<file path="config.mk">
export PLATFORM = ihp-sg13g2
export DESIGN_NAME = yrv_mem_arb
export DESIGN_NICKNAME = d
export VERILOG_FILES = /design/src/rtl/yrv_arb_pkg.sv /design/src/rtl/yrv_mem_arb.sv
export SDC_FILE = /design/constraint.sdc
export NUM_CORES = 1
export LEC_CHECK = 0
export ABC_AREA = 1
export BUFFER_PORTS_ARGS = -buffer_cell sg13g2_buf_2
export CAP_MARGIN = 15
export CORE_MARGIN = 20
export CORE_UTILIZATION = 48
export DETAILED_ROUTE_END_ITERATION = 8
export PLACE_DENSITY = 0.9
export SYNTH_ARGS = -nofsm -noshare
export SYNTH_HDL_FRONTEND = slang
export SYNTH_SLANG_ARGS = --single-unit
export TNS_END_PERCENT = 20
</file>
<file path="constraint.sdc">
create_clock -name clk -period 3.15 [get_ports clk]
set_input_delay 0.4725 -clock clk [delete_from_list [all_inputs] [get_ports clk]]
set_output_delay 0.4725 -clock clk [all_outputs]
set_load 0.05 [all_outputs]
</file>
<file path="src/rtl/yrv_arb_pkg.sv">
// Shared types and defaults for the YRV memory arbiter: FSM states,
// requester ids and default address/data widths.
package yrv_arb_pkg;

    localparam int ARB_AW = 14;
    localparam int ARB_DW = 32;

    typedef enum logic [1:0] {
        IDLE   = 2'd0,
        ACCESS = 2'd1,
        RESP   = 2'd2
    } arb_state_t;

    typedef enum logic {
        CPU = 1'b0,
        LDR = 1'b1
    } req_id_t;

endpackage

</file>
<file path="src/rtl/yrv_mem_arb.sv">
// Two-requester (CPU / boot loader) arbiter in front of a synchronous-read
// memory: round-robin on ties, loader lock, one access per three cycles.
module yrv_mem_arb
    import yrv_arb_pkg::*;
#(
    parameter int AW = ARB_AW,
    parameter int DW = ARB_DW
) (
    input  logic            clk,
    input  logic            reset,
    input  logic            cpu_req,
    input  logic            cpu_we,
    input  logic [DW/8-1:0] cpu_be,
    input  logic [AW-1:0]   cpu_addr,
    input  logic [DW-1:0]   cpu_wdata,
    output logic            cpu_ack,
    input  logic            ldr_req,
    input  logic            ldr_we,
    input  logic [DW/8-1:0] ldr_be,
    input  logic [AW-1:0]   ldr_addr,
    input  logic [DW-1:0]   ldr_wdata,
    output logic            ldr_ack,
    input  logic            ldr_lock,
    output logic [DW-1:0]   rdata,
    output logic            mem_en,
    output logic [DW/8-1:0] mem_wbe,
    output logic [AW-1:0]   mem_addr,
    output logic [DW-1:0]   mem_wdata,
    input  logic [DW-1:0]   mem_rdata,
    output logic            gnt_id,
    output logic            busy,
    output arb_state_t      state_dbg
);

    // Handshake: a requester raises *_req with its we/be/addr/wdata and holds
    // them until its *_ack; ack is a single-cycle completion pulse, and for
    // reads rdata is valid only in that ack cycle. Inputs are sampled in IDLE only.

    arb_state_t        state;
    arb_state_t        state_nxt;
    req_id_t           last_gnt;
    req_id_t           winner;
    logic              grant;
    logic              cpu_elig;
    logic              ldr_elig;
    logic              sel_we;
    logic [DW/8-1:0]   sel_be;
    logic [AW-1:0]     sel_addr;
    logic [DW-1:0]     sel_wdata;

    always_ff @(posedge clk or posedge reset) begin
        if (reset) begin
            state <= IDLE;
        end else begin
            state <= state_nxt;
        end
    end

    always_comb begin
        state_nxt = state;
        grant     = 1'b0;
        winner    = CPU;
        cpu_elig  = cpu_req & ~ldr_lock;
        ldr_elig  = ldr_req;
        case (state)
            IDLE: begin
                if (cpu_elig || ldr_elig) begin
                    grant     = 1'b1;
                    state_nxt = ACCESS;
                    // On a tie the side that did not own the last grant wins.
                    if (cpu_elig && ldr_elig) begin
                        winner = (last_gnt == CPU) ? LDR : CPU;
                    end else begin
                        winner = ldr_elig ? LDR : CPU;
                    end
                end
            end
            ACCESS:  state_nxt = RESP;
            RESP:    state_nxt = IDLE;
            default: state_nxt = IDLE;
        endcase
    end

    always_comb begin
        sel_we    = (winner == LDR) ? ldr_we    : cpu_we;
        sel_be    = (winner == LDR) ? ldr_be    : cpu_be;
        sel_addr  = (winner == LDR) ? ldr_addr  : cpu_addr;
        sel_wdata = (winner == LDR) ? ldr_wdata : cpu_wdata;
    end

    // mem_en/mem_wbe are high only in the ACCESS cycle; address/data hold.
    always_ff @(posedge clk or posedge reset) begin
        if (reset) begin
            last_gnt  <= LDR;
            mem_en    <= 1'b0;
            mem_wbe   <= '0;
            mem_addr  <= '0;
            mem_wdata <= '0;
        end else begin
            mem_en  <= grant;
            mem_wbe <= '0;
            if (grant) begin
                last_gnt  <= winner;
                mem_wbe   <= sel_we ? sel_be : '0;
                mem_addr  <= sel_addr;
                mem_wdata <= sel_wdata;
            end
        end
    end

    assign cpu_ack   = (state == RESP) && (last_gnt == CPU);
    assign ldr_ack   = (state == RESP) && (last_gnt == LDR);
    assign rdata     = (state == RESP) ? mem_rdata : '0;
    assign busy      = (state != IDLE);
    assign gnt_id    = last_gnt;
    assign state_dbg = state;

endmodule

</file>
-- After elaboration in Yosys (flattened, before gate mapping)
Cells that the tools add are included.
- ROM bits: 0
- memories kept: 0
- latch bits: 0
- input bits: 139
- bits in registers: 54
- logic and storage cells: 34
- RAM bits: 0
- shift-type cells: 0
- equality and inequality tests: 3
- bitwise logic cells: 3
- mux-type cells: 16
- reduce and logical (&&, ||, !) cells: 6
- order comparisons: 0
- $add $sub $neg: 0
- div/mod/pow operators: 0
- multipliers: 0
- operator list (cell ; count):
    $mux 32 ; 2
    $mux 14 ; 1
    $mux 4 ; 3
    $mux 1 ; 8
    $pmux 2 s2 ; 1
    $logic_and 1x1->1 ; 3
    $eq 2x1->1 const B ; 1
    $eq 2x2->1 const B ; 1
    $logic_not 2->1 ; 1
    $mux 2 ; 1
    $ne 2x2->1 const B ; 1
    $not 1->1 ; 2
    $reduce_bool 2->1 ; 1
    $and 1x1->1 ; 1
    $logic_or 1x1->1 ; 1

-- Logic depth before layout (Yosys ltp)
Gate-level depths: netlist of run 1.
- depth in word-level cells: 9
- depth in mapped cells: 9
- mapped depth without buffers: 6

-- Least setup slack after synthesis of run 1
OpenSTA, ideal clock, no wires.
- path kind: reg-to-output
- start: register state[1] (netlist: state_dbg[1])
- end: output port rdata[10]
- cell stages (with the launch flop): 4
- data arrival time: 1.042 ns
- required time: 2.677 ns
- setup slack: 1.636 ns
- cells stage by stage: dfrbpq_1 -> nand2_1 -> buf_1 -> nor2b_1
- cells in the longest elaborated chain, start to end: 2
- RTL lines (item ; line ; text):
    start, declared ; yrv_mem_arb.sv:39 ; arb_state_t state;
    start signal, assigned ; yrv_mem_arb.sv:55 ; state <= state_nxt;
    $eq 2x2->1 ; yrv_mem_arb.sv:113 ; assign rdata = (state == RESP) ? mem_rdata : '0;
    $mux 32 ; yrv_mem_arb.sv:113 ;
    end, declared ; yrv_mem_arb.sv:24 ; output logic [DW-1:0] rdata,
Every way passes these cells.

-- Worst setup path after layout of run 1
- start: register state[0] (netlist: state_dbg[0])
- end: output port rdata[19]
Same word-level chain as after synthesis.

==> impl_metrics.env, run 1 <==
export IMPL_leakagePower_nw=269.6
export IMPL_synth_area_um2=5748
export IMPL_n_fill_cell=615
export IMPL_core_area_um2=11530
export IMPL_drv_fanout=0
export IMPL_fin_cells=686
export IMPL_dpl_cell_area_um2=7835
export IMPL_cts_tree="done"
export IMPL_yosysTopAreaCellShare_pct=46.02
export IMPL_skew_ns=0.007349
export IMPL_firstDrtPassIters=4
export IMPL_setup_viol=0
export IMPL_max_slew_margin_rel_pct=90.56
export IMPL_holdBufCountCts=0
export IMPL_dp_hpwl_um=15170
export IMPL_grt_max_degree=9
export IMPL_dieArea_um2=22330
export IMPL_yosys_warnings=1
export IMPL_multi_input_area_um2=2489
export IMPL_ys_top_cells_by_area="dfrbpq_1 46%, nand3_1 16%, nand2_1 13%"
export IMPL_netlist_instances=431
export IMPL_route_detailed_drc=0
export IMPL_viasPerCell=5.125
export IMPL_grt_pass1_vias=3564
export IMPL_cts_sinks=54
export IMPL_place_gp_congestion=0.5928
export IMPL_crit_top_cell="buf_1"
export IMPL_rsz0062_at_grt="no"
export IMPL_powerDensity_nw_per_um2=442.2
export IMPL_hold_class="flip-flop to flip-flop"
export IMPL_grt_overflow_total=0
export IMPL_ys_seq_area_share_pct=46.02
export IMPL_crit_fanout=8
export IMPL_outcome="complete, no violations"
export IMPL_cts_resized=0
export IMPL_ys_seq_elements=54
export IMPL_seqCellArea_um2=2645
export IMPL_critPathSlowestCell="dfrbpq_1"
export IMPL_synthesis_nets=570
export IMPL_period_share_pct=54.88
export IMPL_period_minus_slack_ns=1.729
export IMPL_timing_rr_start="state_dbg[1]"
export IMPL_setup_worst_path_class="flip-flop to output port"
export IMPL_finalMaxSlewViolations=0
export IMPL_ys_types=18
export IMPL_antenna_found_initial=0
export IMPL_power_mw=3.527
export IMPL_cts_buffers=9
export IMPL_grt_pass1_wl_um=25280
export IMPL_synth_top_cell_by_area="dfrbpq_1"
export IMPL_start_util_pct=49.84
export IMPL_worstMarginPinSlew_ns=0.2366
export IMPL_ioPinCount=228
export IMPL_die_h_um=149.4
export IMPL_numPortBuffers=227
export IMPL_syn_avg_cell_area_um2=13.34
export IMPL_end_kind="output port"
export IMPL_ant_nets=0
export IMPL_postCtsSetupBuffers=0
export IMPL_syn_to_final_growth_pct=38.76
export IMPL_clk_pin_slew_worst_paths_ns=0.05
export IMPL_diodes=0
export IMPL_num_vias=3516
export IMPL_clkLatencyLatePin_ns=0.23
export IMPL_finalInstanceArea_um2=7976
export IMPL_cts_root_buffer="buf_4"
export IMPL_hold_violations=0
export IMPL_htreeDepth=3
export IMPL_wl_per_cell_um=25.46
export IMPL_rows=28
export IMPL_fmax_mhz=578.4
export IMPL_arrival_ns=1.26
export IMPL_drt_wl_total_um=17470
export IMPL_nNetsFinal=825
export IMPL_critPathMaxStageDelay_ns=0.21
export IMPL_crit_chain="inv_1 -> nand2_1 -> buf_1 -> buf_1 -> nor2b_1 -> buf_2"
export IMPL_dp_cells=675
export IMPL_hold_start="mem_addr[4]"
export IMPL_die_w_um=149.4
export IMPL_grt_util_all_layers_pct=10.29
export IMPL_final_layout_size_suffix_gt1_share_pct=35.28
export IMPL_taps=0
export IMPL_max_cap_violations=0
export IMPL_critPathLaunchType="flip-flop"
export IMPL_setup_tns_ns=0
export IMPL_required_ns=2.68
export IMPL_drtIter0Drc=181
export IMPL_vdd_drop_max_v=0.007329
export IMPL_clockBufferDepth=2
export IMPL_startpoint="state_dbg[0]"
-- synthesized netlist by cell type --
master and n:
nand2_1 102, nand3_1 99, dfrbpq_1 54, inv_1 51, nand2b_1 47, nor2b_1 36, buf_1 15, buf_2 7
buf_4 7, nor2_1 3, buf_8 2, inv_2 2, a21oi_1 1, a21oi_2 1, a22oi_1 1, nand2_2 1
nand2b_2 1, nor3_2 1
-- cell type report --
class,count,area share [%]
clock buffers,9,1.638
clock inverters,2,0.1365
inverters,53,3.662
multi-input cells,293,31.21
flip-flops and latches,54,33.17
repair buffers,275,30.19
-- per-stage QoR --
stage / util [%] / worst slack [ns] / hold slack (ns)
5_1_grt: 69.16 / 1.316 / 0.3099
3_5_place_dp: 67.94 / 1.387 / 0.2826
4_1_cts: 69.16 / 1.411 / 0.2984
3_3_place_gp: 67.94 / 1.473 / 0.2811
6_report: 69.16 / 1.421 / 0.2954
2_1_floorplan: - / 1.524 / 0.3924
-- cells in the final DEF, fill, tap and decap left out, drive strengths merged --
cell and count:
buf 284, nand2 103, nand3 99, inv 55
dfrbpq 54, nand2b 48, nor2b 36, nor2 3
a21oi 2, nor3 1, a22oi 1
-- cell families after synthesis --
| logic type | count (synthesis) | synth area share (%) |
|---|---|---|
| and+or+nand+nor | 290 | 42.71 |
| AOI/OAI and AO/OA | 3 | 0.5991 |
| buffers and inverters | 84 | 10.67 |
| DFF | 54 | 46.02 |
-- registers in the layout, indices dropped and copies added (netlist names) --
name       count
state_dbg      2
gnt_id         1
mem_en         1
mem_addr      14
mem_wbe        4
mem_wdata     32
-- worst max-delay path, delay by kind of cell (launching register included) --
kind                   cells  cell delay, ns
buffers and inverters      4            0.58
AND/OR/NAND/NOR            2            0.23
flip-flops                 1            0.21
-- metal layers --
metal / GRT usage, % / wire, um / share of wire, % / up-vias
Metal1: - / - / - / 1885
Metal4: 0 / 319 / 1.8 / 0
Metal3: 16.36 / 8114 / 46 / 88
Metal5: 0 / 0 / 0 / -
Metal2: 25.91 / 9034 / 52 / 1543
-- final timing paths --
check	endpoint	slack [ns]	cells after the start
setup reg to reg	mem_addr[5]	1.71	9
hold / removal	mem_addr[4]	0.30	2
min in group asynchronous	mem_wdata[3]	0.57	2
max in group asynchronous	mem_wdata[27]	2.02	4
setup / recovery	rdata[19]	1.42	6
hold reg to reg	mem_addr[4]	0.30	2
-- power by group --
group | internal (mW) | switching [mW]
sequential | 1.37 | 0.106
clock | 0.107 | 0.143
combinational | 0.523 | 1.27
total | 2.00 | 1.52
Note: power is estimated with default switching activity, not from simulation.
==> run 2, diff against run 1 <==
--- a/config.mk
+++ b/config.mk
@@ -9,9 +9,9 @@
 export BUFFER_PORTS_ARGS = -buffer_cell sg13g2_buf_2
 export CAP_MARGIN = 15
 export CORE_MARGIN = 20
-export CORE_UTILIZATION = 48
+export CORE_UTILIZATION = 45
 export DETAILED_ROUTE_END_ITERATION = 8
-export PLACE_DENSITY = 0.9
+export PLACE_DENSITY = 0.85
 export SYNTH_ARGS = -nofsm -noshare
 export SYNTH_HDL_FRONTEND = slang
 export SYNTH_SLANG_ARGS = --single-unit
==> constraint.sdc (replaced) <==
create_clock -name clk -period 1.7 [get_ports clk]
set_input_delay 0.255 -clock clk [delete_from_list [all_inputs] [get_ports clk]]
set_output_delay 0.255 -clock clk [all_outputs]
set_load 0.05 [all_outputs]
==> run 2 against run 1 <==
  * Critical path type unchanged
  * Register-to-register slack lost 1.3 ns
  * Largest power group unchanged
  * Wire length grew 3.1%
  * Clock-buffer cell count is the same
  * Critical path depth is the same
  * Clock power grew 83%
  * Cell area grew 1.2%
  * Critical endpoint is now rdata[17]
  * Global-route usage shrank 0.16 points
  * Highest routed layer unchanged
  * Via count grew 1.3%
  * Sequential cell count is the same
==> impl_metrics.env, run 2 (synthesized netlist as in run 1, its figures left out) <==
export IMPL_outcome="complete, no violations"
export IMPL_setup_worst_path_class="flip-flop to output port"
export IMPL_rsz0062_at_grt="no"
export IMPL_grt_pass1_vias=3674
export IMPL_rows=29
export IMPL_skew_ns=0.003225
export IMPL_arrival_ns=1.21
export IMPL_die_w_um=153.0
export IMPL_syn_to_final_growth_pct=40.37
export IMPL_setup_viol=0
export IMPL_net_switching_power_mw=2.836
export IMPL_grt_pass1_wl_um=26520
export IMPL_place_gp_congestion=0.6252
export IMPL_cts_sinks=54
export IMPL_cts_tree="done"
export IMPL_route_detailed_drc=0
export IMPL_powerDensity_nw_per_um2=816.4
export IMPL_final_cell_mix="234 x buf_2, 102 x nand2_1, 99 x nand3_1"
export IMPL_pwr_share_seq_pct=41.8
export IMPL_startpoint="state_dbg[0]"
export IMPL_drtIter0Drc=155
export IMPL_fmax_mhz=683.7
export IMPL_dp_hpwl_um=15610
export IMPL_timing_rr_start="state_dbg[1]"
export IMPL_ioPinCount=228
export IMPL_vdd_drop_max_v=0.01385
export IMPL_n_fill_cell=677
export IMPL_grt_overflow_total=0
export IMPL_dieArea_um2=23420
export IMPL_ff2ff_path_depth=7
export IMPL_combPwrFrac_pct=51.2
export IMPL_finalMaxSlewViolations=0
export IMPL_taps=0
export IMPL_max_slew_margin_rel_pct=90.11
export IMPL_die_h_um=153.0
export IMPL_start_util_pct=46.49
export IMPL_nNetsFinal=835
export IMPL_htreeDepth=3
export IMPL_setup_tns_ns=0
export IMPL_viasPerCell=5.118
export IMPL_postCtsSetupBuffers=0
export IMPL_period_share_pct=86.03
export IMPL_leakagePower_nw=314.2
export IMPL_diodes=0
export IMPL_largest_register_ffs=32
export IMPL_cts_resized=0
export IMPL_cts_root_buffer="buf_4"
export IMPL_max_cap_violations=0
export IMPL_firstDrtPassIters=4
export IMPL_dpl_cell_area_um2=7927
export IMPL_holdBufCountCts=0
export IMPL_clkLatencyLatePin_ns=0.23
export IMPL_timing_rr_end="mem_addr[10]"
export IMPL_hold_class="input pin to flip-flop"
export IMPL_cts_buffers=9
export IMPL_end_kind="output port"
export IMPL_final_layout_size_suffix_gt1_share_pct=35.92
export IMPL_wl_per_cell_um=25.89
export IMPL_reg_largest_list="mem_wdata x32, mem_addr x14, mem_wbe x4"
export IMPL_num_vias=3562
export IMPL_critPathLaunchType="flip-flop"
export IMPL_final_common_cell="buf_2"
export IMPL_drv_fanout=0
export IMPL_grt_util_all_layers_pct=10.13
export IMPL_r2r_setup_slack_ns=0.39
export IMPL_intPower_mw=3.751
export IMPL_clk_pin_slew_worst_paths_ns=0.05
export IMPL_grt_max_degree=9
export IMPL_hold_violations=0
export IMPL_largest_register="mem_wdata"
export IMPL_clockBufferDepth=2
export IMPL_ant_nets=0
export IMPL_period_minus_slack_ns=1.463
export IMPL_drt_wl_total_um=18020
export IMPL_finalInstanceArea_um2=8069
export IMPL_clkPwrFrac_pct=7.0
export IMPL_worstMarginPinSlew_ns=0.2480
export IMPL_switching_share_pct=43.06
export IMPL_core_area_um2=12370
export IMPL_crit_fanout=8
export IMPL_worstHoldPathCells=3
export IMPL_hold_end="mem_en"
export IMPL_hold_start="ldr_req"
export IMPL_required_ns=1.44
export IMPL_antenna_found_initial=0
export IMPL_numPortBuffers=227
-- run 2: cell types whose count changed in the layout (fill, tap and decap cells not counted), sizes merged --
| cell | delta |
|---|---|
| buf | +10 |
-- run 2: routing by layer --
metal / track usage, % / up-vias / routed length [um]
Metal5: 0 / - / 0
Metal3: 16.49 / 68 / 8518
Metal1: - / 1906 / -
Metal4: 0 / 0 / 293
Metal2: 25.05 / 1588 / 9205
-- run 2: worst max-delay path by stage --
stage | to | depth (start not counted)
after detailed placement | mem_addr[10] | 9
after CTS | rdata[17] | 6
after floorplan | gnt_id | 1
after global routing | rdata[17] | 6
after global placement | mem_wdata[27] | 9
final | rdata[17] | 6
-- run 2: metrics by stage --
step | total power, mW | instances | hold WS (ns) | setup WS [ns] | utilization [%]
floorplan | 5.080 | 431 | 0.3810 | 0.2914 | -
global placement | 6.068 | 685 | 0.2823 | 0.3703 | 64.11
detailed placement | 6.154 | 685 | 0.2824 | 0.3233 | 64.11
CTS | 6.613 | 696 | 0.2121 | 0.2430 | 65.25
global route | 6.922 | 696 | 0.2058 | 0.1298 | 65.25
finish | 6.587 | 696 | 0.2240 | 0.2375 | 65.25
-- run 2: area by class of cell --
class,instances,area [um^2],share of cell area [%]
Timing Repair Buffer,285,2500,30.99
Clock inverter,2,10.89,0.1349
Sequential cell,54,2645,32.79
Inverter,53,292.1,3.620
Clock buffer,9,130.6,1.619
Multi-Input combinational cell,293,2489,30.85
-- run 2: critical path: stages (launching register included) --
cell and delay [ns]:
dfrbpq_1 0.20, inv_1 0.08, nand2_1 0.11, buf_1 0.16, buf_1 0.16, nor2b_1 0.10
buf_2 0.17
-- run 2: power by group through the flow --
stage / sequential, mW / combinational [mW] / clock [mW]
3_5_place_dp: 2.77 / 3.38 / 0
6_report: 2.75 / 3.38 / 0.460
4_1_cts: 2.75 / 3.39 / 0.473
3_3_place_gp: 2.76 / 3.30 / 0
5_1_grt: 2.80 / 3.61 / 0.516
2_1_floorplan: 3.67 / 1.41 / 0
==> run 3, diff against run 2 <==
--- a/config.mk
+++ b/config.mk
@@ -11,7 +11,7 @@
 export CORE_MARGIN = 20
 export CORE_UTILIZATION = 45
 export DETAILED_ROUTE_END_ITERATION = 8
-export PLACE_DENSITY = 0.85
+export PLACE_DENSITY = 0.86
 export SYNTH_ARGS = -nofsm -noshare
 export SYNTH_HDL_FRONTEND = slang
 export SYNTH_SLANG_ARGS = --single-unit
==> run 3 against run 2 <==
  * Final cell count fell by 0.14%
  * Sequential cell count did not move
  * Maximum frequency rose by 4.5%
  * Cell area fell by 0.25%
  * Critical path depth did not move
  * Sequential share of layout area rose by 0.081 points
  * Critical path type unchanged
  * Non-clock buffer count fell by 1
  * Wire length fell by 3.2%
  * Highest routed layer unchanged
  * Total power fell by 0.96%
==> impl_metrics.env, run 3 (synthesized netlist as in run 1, its figures left out) <==
export IMPL_final_cell_mix="231 x buf_2, 102 x nand2_1, 99 x nand3_1"
export IMPL_place_gp_congestion=0.6312
export IMPL_crit_fanout=8
export IMPL_clockBufferDepth=2
export IMPL_leakagePower_nw=314.8
export IMPL_clk_pin_slew_worst_paths_ns=0.05
export IMPL_powerDensity_nw_per_um2=810.5
export IMPL_period_share_pct=82.33
export IMPL_num_vias=3549
export IMPL_rows=29
export IMPL_finalMaxSlewViolations=0
export IMPL_cts_root_buffer="buf_4"
export IMPL_die_w_um=153.0
export IMPL_largest_register_ffs=32
export IMPL_grt_busiest_layer="Metal2"
export IMPL_timing_rr_end="mem_wdata[6]"
export IMPL_worst_slack_ns=0.3004
export IMPL_firstDrtPassIters=4
export IMPL_hold_class="input pin to flip-flop"
export IMPL_crit_chain="inv_1 -> nand2_1 -> buf_1 -> buf_1 -> nor2b_1 -> buf_2"
export IMPL_cts_buffers=9
export IMPL_ioPinCount=228
export IMPL_grtUsagemetal3_pct=15.29
export IMPL_htreeDepth=3
export IMPL_setup_worst_path_class="flip-flop to output port"
export IMPL_clkLatencyLatePin_ns=0.23
export IMPL_drv_fanout=0
export IMPL_end_kind="output port"
export IMPL_grt_pass1_vias=3570
export IMPL_crit_top_cell="buf_1"
export IMPL_cts_tree="done"
export IMPL_postCtsSetupBuffers=0
export IMPL_timing_rr_start="gnt_id"
export IMPL_rsz0062_at_grt="no"
export IMPL_startpoint="state_dbg[0]"
export IMPL_max_cap_violations=0
export IMPL_dp_cells=684
export IMPL_required_ns=1.44
export IMPL_route_detailed_drc=0
export IMPL_arrival_ns=1.14
export IMPL_worstMarginPinSlew_ns=0.2033
export IMPL_start_util_pct=46.49
export IMPL_final_layout_size_suffix_gt1_share_pct=35.40
export IMPL_ant_nets=0
export IMPL_viasPerCell=5.106
export IMPL_wl_per_cell_um=25.10
export IMPL_holdBufCountCts=0
export IMPL_reg_largest_list="mem_wdata x32, mem_addr x14, mem_wbe x4"
export IMPL_critPathMaxStageDelay_ns=0.20
export IMPL_max_slew_margin_rel_pct=91.89
export IMPL_grt_util_all_layers_pct=9.777
export IMPL_whs_ns=0.2214
export IMPL_largest_register="mem_wdata"
export IMPL_antenna_found_initial=0
export IMPL_critPathSlowestCell="dfrbpq_1"
export IMPL_critPathLaunchType="flip-flop"
export IMPL_r2r_setup_slack_ns=0.47
export IMPL_cp_num_buf_inv=4
export IMPL_metal4_usage_pct=0
export IMPL_final_common_cell="buf_2"
export IMPL_worstHoldPathCells=3
export IMPL_fmax_mhz=714.5
export IMPL_hold_violations=0
export IMPL_period_minus_slack_ns=1.400
export IMPL_dieArea_um2=23420
export IMPL_cts_sinks=54
export IMPL_ff2ff_path_depth=8
export IMPL_hold_end="mem_en"
export IMPL_hold_start="ldr_req"
export IMPL_cts_resized=0
export IMPL_finalInstanceArea_um2=8049
export IMPL_n_fill_cell=684
export IMPL_drtIter0Drc=195
export IMPL_drt_wl_total_um=17440
export IMPL_dpl_cell_area_um2=7907
export IMPL_diodes=0
export IMPL_skew_ns=0.004618
export IMPL_setup_tns_ns=0
export IMPL_grt_pass1_wl_um=25500
export IMPL_grt_use_metal2_pct=24.99
export IMPL_fin_cells=695
export IMPL_grt_overflow_total=0
export IMPL_numPortBuffers=227
export IMPL_crit_family="buffers and inverters"
export IMPL_die_h_um=153.0
export IMPL_dp_hpwl_um=15090
export IMPL_grt_max_degree=9
export IMPL_setup_viol=0
export IMPL_dpl_worst_slack_ns=0.3791
export IMPL_nNetsFinal=834
export IMPL_vdd_drop_max_v=0.01129
export IMPL_taps=0
export IMPL_core_area_um2=12370
export IMPL_outcome="complete, no violations"
export IMPL_syn_to_final_growth_pct=40.03
-- run 3: cell type report --
cell class	count	area (um^2)	share of cell area [%]
Multi-Input combinational cell	293	2489	30.93
Inverter	53	292.1	3.629
Clock buffer	9	130.6	1.623
Sequential cell	54	2645	32.87
Clock inverter	2	10.89	0.1353
Timing Repair Buffer	284	2480	30.82
-- run 3: power breakdown --
| part | total [mW] | switching (mW) | internal [mW] |
|---|---|---|---|
| clock | 0.460 | 0.261 | 0.199 |
| combinational | 3.32 | 2.34 | 0.982 |
| sequential | 2.75 | 0.198 | 2.55 |
| total | 6.52 | 2.80 | 3.73 |
-- run 3: per-stage QoR --
stage	util, %	total power [mW]
3_5_place_dp	63.95	6.104
2_1_floorplan	-	5.080
6_report	65.09	6.524
3_3_place_gp	63.95	6.024
4_1_cts	65.09	6.574
5_1_grt	65.09	6.878
-- run 3: tightest hold or removal path, stage by stage --
cell and delay [ns]:
buf_2 0.06, inv_2 0.04, a21oi_1 0.06
-- run 3: routing by layer --
metal   wire length (um)  vias to the layer above  share of wire [%]
Metal1                 -                     1904                  -
Metal2              9023                     1541                 52
Metal3              7832                      104                 45
Metal4               587                        0                3.4
Metal5                 0                        -                  0
-- run 3: worst max-delay path by stage --
stage / to / slack, ns / cells after the start
after floorplan: gnt_id / 0.29 / 1
after global placement: mem_wdata[6] / 0.39 / 9
after detailed placement: mem_addr[7] / 0.38 / 9
after CTS: rdata[15] / 0.28 / 6
after global routing: rdata[15] / 0.18 / 6
final: rdata[15] / 0.30 / 6
